==> config.mk <==
export PLATFORM = asap7
export DESIGN_NAME = mem_slave
export DESIGN_NICKNAME = d
export VERILOG_FILES = /design/src/rtl/mem_slave_pkg.sv /design/src/rtl/mem_slave_ram.sv /design/src/rtl/mem_slave.sv
export SDC_FILE = /design/constraint.sdc
export NUM_CORES = 1
export LEC_CHECK = 0
export BUFFER_PORTS_ARGS = -buffer_cell BUFx3_ASAP7_75t_R
export CORE_MARGIN = 2.5
export CORE_UTILIZATION = 35
export CORNER = WC
export CTS_CLUSTER_SIZE = 12
export DETAILED_ROUTE_END_ITERATION = 8
export GPL_ROUTABILITY_DRIVEN = 0
export GPL_TIMING_DRIVEN = 0
export MAX_ROUTING_LAYER = M5
export SYNTH_ARGS = -nofsm -noshare
export SYNTH_HDL_FRONTEND = slang
export SYNTH_SLANG_ARGS = --single-unit
==> constraint.sdc <==
# times in ps, capacitances in fF
create_clock -name clk -period 4120 [get_ports clk]
set_input_delay 412 -clock clk [delete_from_list [all_inputs] [get_ports clk]]
set_output_delay 412 -clock clk [all_outputs]
set_load 3 [all_outputs]
==> src/rtl/mem_slave_pkg.sv <==
// Shared types and constants for the mem_slave request/ack memory target.
// Optional wait-state support is enabled by defining MEM_SLAVE_WAIT_EN.
package mem_slave_pkg;

   typedef enum logic [1:0] {
      S_IDLE = 2'd0,
      S_WAIT = 2'd1,
      S_ACK  = 2'd2,
      S_HOLD = 2'd3
   } state_e;

   localparam logic        CMD_READ  = 1'b0;
   localparam logic        CMD_WRITE = 1'b1;
   localparam logic [31:0] ERR_RDATA = 32'h0;

   // Any set bit above the word index puts the address outside local storage.
   function automatic logic addr_oor(input logic [31:0] a, input int unsigned dl2);
      return (a >> (dl2 + 2)) != 32'h0;
   endfunction

endpackage

==> src/rtl/mem_slave_ram.sv <==
// Word storage for mem_slave: async-cleared array, one write port, one registered read port.
// Read data is captured only on a read strobe and otherwise holds; rclr forces a zero capture.
module mem_slave_ram
   import mem_slave_pkg::*;
#(
   parameter int DEPTH_LOG2 = 4
) (
   input  logic                  clk,
   input  logic                  arst,
   input  logic                  i_we,
   input  logic [DEPTH_LOG2-1:0] i_waddr,
   input  logic [31:0]           i_wdata,
   input  logic                  i_re,
   input  logic                  i_rclr,
   input  logic [DEPTH_LOG2-1:0] i_raddr,
   output logic [31:0]           o_rdata
);

   localparam int DEPTH = 2 ** DEPTH_LOG2;

   logic [31:0] r_mem [DEPTH];
   logic [31:0] r_rdata;

   always_ff @(posedge clk or posedge arst) begin
      if (arst) begin
         for (int i = 0; i < DEPTH; i++) begin
            r_mem[i] <= 32'h0;
         end
         r_rdata <= 32'h0;
      end else begin
         if (i_we) begin
            r_mem[i_waddr] <= i_wdata;
         end
         if (i_re) begin
            r_rdata <= i_rclr ? ERR_RDATA : r_mem[i_raddr];
         end
      end
   end

   assign o_rdata = r_rdata;

endmodule

==> src/rtl/mem_slave.sv <==
// Request/ack memory target with optional wait states (MEM_SLAVE_WAIT_EN) and out-of-range error.
// ack/err/rdata are registered on the edge entering ACK; the FSM parks in HOLD until req drops.
module mem_slave
   import mem_slave_pkg::*;
#(
   parameter int DEPTH_LOG2  = 4,
   parameter int WAIT_CYCLES = 2
) (
   input  logic        clk,
   input  logic        arst,
   input  logic        req,
   input  logic        cmd,
   input  logic [31:0] addr,
   input  logic [31:0] wdata,
   output logic        ack,
   output logic [31:0] rdata,
   output logic        err
);

   state_e                r_state;
   state_e                w_state_nxt;
   logic                  w_cmd;
   logic [31:0]           w_addr;
   logic [31:0]           w_wdata;
   logic                  w_oor;
   logic [DEPTH_LOG2-1:0] w_idx;
   logic                  w_go_ack;
   logic                  r_ack;
   logic                  r_err;

`ifdef MEM_SLAVE_WAIT_EN
   localparam logic [3:0] WAIT_LD = 4'(WAIT_CYCLES);

   logic        r_cmd;
   logic [31:0] r_addr;
   logic [31:0] r_wdata;
   logic [3:0]  r_cnt;

   // A zero-wait hop out of IDLE must commit with the live inputs, everything later uses the latch.
   assign w_cmd   = (r_state == S_IDLE) ? cmd   : r_cmd;
   assign w_addr  = (r_state == S_IDLE) ? addr  : r_addr;
   assign w_wdata = (r_state == S_IDLE) ? wdata : r_wdata;

   always_comb begin
      w_state_nxt = r_state;
      case (r_state)
         S_IDLE:  if (req) w_state_nxt = (WAIT_LD != 4'd0) ? S_WAIT : S_ACK;
         S_WAIT:  begin
            if (!req)               w_state_nxt = S_IDLE;
            else if (r_cnt == 4'd1) w_state_nxt = S_ACK;
         end
         S_ACK:   w_state_nxt = S_HOLD;
         S_HOLD:  if (!req) w_state_nxt = S_IDLE;
         default: w_state_nxt = S_IDLE;
      endcase
   end

   always_ff @(posedge clk or posedge arst) begin
      if (arst) begin
         r_cmd   <= CMD_READ;
         r_addr  <= 32'h0;
         r_wdata <= 32'h0;
         r_cnt   <= 4'd0;
      end else begin
         if (r_state == S_IDLE && req) begin
            r_cmd   <= cmd;
            r_addr  <= addr;
            r_wdata <= wdata;
            r_cnt   <= WAIT_LD;
         end else if (r_state == S_WAIT && req) begin
            r_cnt <= r_cnt - 4'd1;
         end else begin
            r_cnt <= 4'd0;
         end
      end
   end
`else
   assign w_cmd   = cmd;
   assign w_addr  = addr;
   assign w_wdata = wdata;

   always_comb begin
      w_state_nxt = r_state;
      case (r_state)
         S_IDLE:  if (req) w_state_nxt = S_ACK;
         S_ACK:   w_state_nxt = S_HOLD;
         S_HOLD:  if (!req) w_state_nxt = S_IDLE;
         default: w_state_nxt = S_IDLE;
      endcase
   end
`endif

   assign w_oor    = addr_oor(w_addr, DEPTH_LOG2);
   assign w_idx    = w_addr[DEPTH_LOG2+1:2];
   assign w_go_ack = (w_state_nxt == S_ACK);

   always_ff @(posedge clk or posedge arst) begin
      if (arst) begin
         r_state <= S_IDLE;
         r_ack   <= 1'b0;
         r_err   <= 1'b0;
      end else begin
         r_state <= w_state_nxt;
         r_ack   <= w_go_ack;
         r_err   <= w_go_ack && w_oor;
      end
   end

   mem_slave_ram #(
      .DEPTH_LOG2(DEPTH_LOG2)
   ) u_ram (
      .clk     (clk),
      .arst    (arst),
      .i_we    (w_go_ack && (w_cmd == CMD_WRITE) && !w_oor),
      .i_waddr (w_idx),
      .i_wdata (w_wdata),
      .i_re    (w_go_ack && (w_cmd == CMD_READ)),
      .i_rclr  (w_oor),
      .i_raddr (w_idx),
      .o_rdata (rdata)
   );

   assign ack = r_ack;
   assign err = r_err;

endmodule

==> impl_metrics.yaml, run 1 <==
outcome:
  status: "finished clean"
logic_synthesis:
  ys_ff_latch: 548
  synthesis.area_per_instance_um2: 0.148
  syn_inst: 2801
  synth-adder-area-share: 0.000317
  ys_seq_area_frac: 0.502
  synthSimpleGateAreaFrac: 0.171
  yosysWarnings: 1
  synth-compound-area-share: 0.230
  synth_area_um2: 414
  yosysUniqueCellTypes: 21
  synth_comb_area_leader: "compound AO/OA/AOI/OAI gates"
  synth-xor-area-share: 0
sta:
  slew_headroom: 0.518
  rsz0062_at_grt: "no"
  setup_viol_count_final: 0
  worstMarginPinSlew_ps: 154
  drv_slew: 0
  final.period_utilization: 0.193
  clock_skew_ps: 18.1
  fmax_mhz: 1260
  period_minus_slack_ps: 793
  hold_viol: 0
  fin_tns_setup_ps: 0
finish:
  finalNonFillerCells: 3834
  fin_nets: 3584
  final_common_cell: "NAND2x1"
  area_growth_pct: 15.4
  seq_area_um2: 208
  num-fill-cells: 5814
  multiInputGateArea_um2: 166
  drive_gt1_frac: 0.368
  antenna_cells: 0
  final_cell_mix: "772 x NAND2x1, 548 x DFFASRHQNx1, 548 x TIEHIx1"
hold_path:
  min-delay-start: "u_ram.r_mem[506]"
  holdPathEnd: "u_ram.r_mem[506]"
  hold_depth: 2
  hold_class: "reg -> reg"
setup_path:
  crit_type: "in -> reg"
  timing.rr.start: "r_state[0]"
  cp.buffers_inverters: 4
  required_ps: 4225
  rrSetupSlack_ps: 3539
  reg2reg_to: "u_ram.o_rdata[28]"
  cp_slowest_cell: "OR4x1"
  timing.critical_path.arrival_ps: 898
  startpoint_type: "input pin"
  critical_path.max_fanout: 10
  slowest_delay_ps: 103
  path_cells: "BUFx3 > OR4x1 > OR4x1 > BUFx6f > NOR3x1 > BUFx2 > AO32x1 > BUFx2"
  rr_worst_depth: 8
  crit_path_end_kind: "flip-flop"
  critPathTopFamily: "simple AND/OR/NAND/NOR gates"
pwr:
  power_density_nw_per_um2: 516
  comb_power_share: 0.109
  max-vdd-ir-drop_uv: 332
  power_frac_clock: 0.458
  p_leak_nw: 5490
  seq_power_share: 0.433
  p_switching_w: 0.0000632
  internal_power_w: 0.000178
  sw_frac_of_total: 0.257
route:
  wl_m3_um: 5860
  wl_m4_um: 1330
  drt_iter0_markers: 849
  ant_nets: 0
  routedWlPerCell_um: 3.21
  vias: 30000
  m2_length_um: 4760
  routed_via_density: 7.83
  drtPass1Iterations: 4
  wl_um: 12300
  drc_errors: 0
clock_tree:
  cts_resized: 0
  clock-root-buffer: "BUFx8"
  hold_buffers: 0
  cts_tree: "done"
  clock_path_buffers: 3
  cts_sinks: 548
  clock_latency_ps: 152
  cts-buffers-inserted: 51
  cts_setup_buffers: 0
  h-tree-depth: 2
  cts.reportedPaths.clkPinSlew_ps: 18
grt:
  grt_max_degree: 39
  grt_overflow: 0
  grt_pass1_vias: 25400
  grt_first_pass_wirelength_um: 17300
  grt_usage: 0.120
die:
  fp.dieH_um: 39.4
  rows: 126
  core_um2: 1170
  die_x_um: 39.4
  start_util: 0.354
  dieArea_um2: 1550
  io_pins: 102
flow_run:
  maxCapViolations: 0
place:
  hpwl_um: 8690
  portBuffers: 98
  place_inst: 3779
[power by group through the flow]
stage / combinational [W] / clock, W / sequential, W
2_1_floorplan: 0.0000183 / 0 / 0.000115
3_3_place_gp: 0.0000251 / 0 / 0.000118
3_5_place_dp: 0.0000265 / 0 / 0.000109
4_1_cts: 0.0000265 / 0.000113 / 0.000107
5_1_grt: 0.0000278 / 0.000118 / 0.000107
6_report: 0.0000268 / 0.000113 / 0.000107
[area by class of cell]
type,count,area share
Timing Repair Buffer,115,0.0291
Clock inverter,3,0.00125
Clock buffer,52,0.0334
Multi-Input combinational cell,1670,0.349
Tie cell,548,0.0502
Inverter,297,0.0273
Sequential cell,548,0.435
Tap cell,316,0.0193
Buffer,285,0.0559
[synth_stat cells (all sizes together)]
| cell type | number | area share |
|---|---|---|
| OA21 | 514 | 0.13 |
| DFFASRHQN | 548 | 0.50 |
| OR5 | 16 | 0.0045 |
| OR3 | 1 | 0.00021 |
| OR4 | 7 | 0.0017 |
| AND4 | 1 | 0.00025 |
| INV | 297 | 0.031 |
| TIEHI | 1 | 0.00011 |
| OR2 | 3 | 0.00063 |
| MAJ | 1 | 0.00032 |
| AO32 | 32 | 0.0090 |
| AND3 | 1 | 0.00021 |
| BUF | 285 | 0.064 |
| NAND2 | 772 | 0.16 |
| AND2 | 1 | 0.00021 |
| OA211 | 256 | 0.072 |
| NOR3 | 1 | 0.00039 |
| OA33 | 64 | 0.023 |
[worst max-delay path by stage]
| stage | endpoint | cells after the start | start |
|---|---|---|---|
| after floorplan | ack | 1 | arst |
| after detailed placement | u_ram.o_rdata[28] | 8 | addr[9] |
| after global routing | u_ram.o_rdata[26] | 8 | addr[28] |
| after global placement | u_ram.r_mem[108] | 2 | arst |
| after CTS | u_ram.o_rdata[28] | 8 | addr[9] |
| final | u_ram.o_rdata[28] | 8 | addr[9] |
[state kept, by name, summed over array words and instances, names as in the netlist]
| register | cells |
|---|---|
| ack | 1 |
| u_ram.o_rdata | 32 |
| err | 1 |
| r_state | 2 |
| u_ram.r_mem | 512 |
[worst reg2reg max path, delay by kind of cell, from the launching register on]
kind,cells,stage delay [ps]
buffers and inverters,4,210
and+or+nand+nor,3,162
DFF,1,103
AOI/OAI and AO/OA,1,65
[layer usage]
layer	track usage	part of all wire	vias up
M2	0.226	0.39	17600
M6	-	0	0
M4	0.0215	0.11	209
M7	-	0	-
M1	-	-	10100
M5	0.0175	0.027	0
M3	0.183	0.48	2080
[logic make-up (layout without fill, tap and decap cells)]
group	Yosys count	after routing
compound gates	866	866
fa+ha+maj	1	1
buf+inv	582	752
flops	548	548
other cells	1	548
simple gates	803	803
[stage by stage]
stage          setup WS, ps  hold WS (ps)  power [W]  utilization  instance area [um2]
2_1_floorplan          1013          99.5   0.000133            -                  438
3_3_place_gp           47.3           102   0.000143        0.390                  456
3_5_place_dp           3192           102   0.000135        0.395                  461
4_1_cts                3339           102   0.000247        0.409                  478
5_1_grt                3325           104   0.000252        0.409                  478
6_report               3327           102   0.000247        0.409                  478
Note: power is estimated with default switching activity, not from simulation.
==> run 2, diff against run 1 <==
--- a/config.mk
+++ b/config.mk
@@ -5,6 +5,7 @@
 export SDC_FILE = /design/constraint.sdc
 export NUM_CORES = 1
 export LEC_CHECK = 0
+export ABC_AREA = 1
 export BUFFER_PORTS_ARGS = -buffer_cell BUFx3_ASAP7_75t_R
 export CORE_MARGIN = 2.5
 export CORE_UTILIZATION = 35
==> constraint.sdc (replaced) <==
# times in ps, capacitances in fF
create_clock -name clk -period 640 [get_ports clk]
set_input_delay 64 -clock clk [delete_from_list [all_inputs] [get_ports clk]]
set_output_delay 64 -clock clk [all_outputs]
set_load 3 [all_outputs]
==> impl_metrics.yaml, run 2 <==
sta:
  clock_skew_ps: 16.4
  hold_ws_ps: 8.43
  setup_viol_count_final: 0
  period_minus_slack_ps: 609
  slew_headroom: 0.0903
  worstMarginPinSlew_ps: 291
  fmax_mhz: 1640
  fin_tns_setup_ps: 0
  hold_viol: 0
  rsz0062_at_grt: "no"
  drv_slew: 0
  final.period_utilization: 0.952
finish:
  seq_area_um2: 208
  area_growth_pct: 14.4
  final_cell_mix: "1,184 x OAI21x1, 587 x INVx1, 548 x DFFASRHQNx1, 548 x TIEHIx1, 256 x AO22x1"
  largest-register: "u_ram.r_mem"
  fin_nets: 3848
  drive_gt1_frac: 0.130
  num-fill-cells: 6396
  final_common_cell: "OAI21x1"
  multiInputGateArea_um2: 192
  antenna_cells: 0
  largest_reg_flops: 512
route:
  vias: 31700
  wl_m3_um: 6140
  drc_errors: 0
  m2_length_um: 5060
  routed_via_density: 7.71
  drt_iter0_markers: 553
  drtPass1Iterations: 4
  wl_m4_um: 1090
  routedWlPerCell_um: 3.05
  ant_nets: 0
  wl_um: 12500
grt:
  grt_usage: 0.115
  grt_first_pass_wirelength_um: 17900
  grt_pass1_vias: 26600
  grt_max_degree: 98
  grt_overflow: 0
flow_run:
  maxCapViolations: 0
clock_tree:
  clock_path_buffers: 3
  h-tree-depth: 2
  cts_tree: "done"
  clock_latency_ps: 149
  cts_setup_buffers: 0
  cts.reportedPaths.clkPinSlew_ps: 18
  cts-buffers-inserted: 51
  hold_buffers: 38
  cts_resized: 0
  cts_sinks: 548
  clock-root-buffer: "BUFx8"
logic_synthesis:
  async_flop_share: 1.00
  yosysTopAreaCell: "DFFASRHQNx1"
  ys.flop_type: "DFFASRHQNx1"
  synth_area_um2: 451
  synth.top_cell.area_share: 0.460
  yosysMostFrequentCell: "OAI21x1"
  ys_top_cells_by_area: "DFFASRHQNx1 46%, OAI21x1 31%, AO22x1 7.4%, INVx1 5.7%, BUFx2 3.4%"
  ys_ff_latch: 548
  syn_inst: 3036
  yosysUniqueCellTypes: 23
  netlist_top_cells_count: "1,184 x OAI21x1, 588 x INVx1, 548 x DFFASRHQNx1"
  synthesis.area_per_instance_um2: 0.149
  ys_seq_area_frac: 0.460
  yosysWarnings: 1
die:
  fp.dieH_um: 40.9
  start_util: 0.353
  rows: 132
  core_um2: 1280
  dieArea_um2: 1670
  die_x_um: 40.9
  io_pins: 102
setup_path:
  rr_worst_depth: 8
  required_ps: 741
  crit_path_end_kind: "flip-flop"
  timing.critical_path.arrival_ps: 710
  startpoint_type: "flip-flop"
  crit_type: "reg -> reg"
  critical_path.max_fanout: 10
hold_path:
  hold_depth: 6
  hold_class: "in -> reg"
pwr:
  power_density_nw_per_um2: 2860
  p_leak_nw: 5650
  max-vdd-ir-drop_uv: 1760
place:
  portBuffers: 99
  hpwl_um: 9440
outcome:
  status: "finished clean"
==> run 2: path summary, 6_finish.rpt <==
| check | slack (ps) | end | from |
|---|---|---|---|
| min in group asynchronous | 20 | u_ram.r_mem[22] | arst |
| max reg2reg | 31 | u_ram.r_mem[240] | r_state[0] |
| max in group asynchronous | 253 | u_ram.r_mem[388] | arst |
| min | 8 | err | addr[29] |
| min reg2reg | 93 | u_ram.r_mem[199] | u_ram.r_mem[199] |
| max | 31 | u_ram.r_mem[240] | r_state[0] |
==> run 2: logic make-up (layout without fill, tap and decap cells) <==
group	after synthesis	count (layout)	share of synthesized area
DFF	548	548	0.460
and+or+nand+nor	155	155	0.0373
buffers and inverters	857	1055	0.115
AOI/OAI and AO/OA	1475	1475	0.387
other	1	548	0.0000969
==> run 2: cell type report <==
| class | count | area share |
|---|---|---|
| plain buffers | 267 | 0.0505 |
| clock buffers | 53 | 0.0315 |
| clock inverters | 1 | 0.000141 |
| inverters | 590 | 0.0508 |
| multi-input cells | 1630 | 0.371 |
| flip-flops and latches | 548 | 0.403 |
| well taps | 331 | 0.0187 |
| tie cells | 548 | 0.0464 |
| repair buffers | 144 | 0.0281 |
==> run 2: worst max-delay path: stages (launching register included) <==
cell	delay, ps
DFFASRHQNx1	97
AND3x1	35
BUFx3	46
AND2x2	70
NAND3x1	86
BUFx3	78
BUFx2	82
OAI21x1	31
OAI21x1	16
==> run 2: metrics by stage <==
step,power (W),instance area (um2),util,instances,setup slack (ps)
2_1_floorplan,0.000673,475,-,3583,55.3
4_1_cts,0.00149,516,0.404,4112,44.1
5_1_grt,0.00153,516,0.404,4112,18.2
3_3_place_gp,0.000756,494,0.386,4013,-256
6_report,0.00148,516,0.404,4112,30.7
3_5_place_dp,0.000762,497,0.389,4020,52.7
==> run 2: power breakdown <==
group	leakage (nW)	total [W]	internal (W)	switching, W
Combinational	4300	0.000258	0.0000806	0.000173
Sequential	989	0.000497	0.000482	0.0000145
Clock	357	0.000722	0.000424	0.000298
==> run 2: routing by layer <==
layer,GRT usage,share of wire
M7,-,0
M3,0.181,0.49
M6,-,0
M2,0.220,0.40
M4,0.0171,0.087
M5,0.0123,0.019
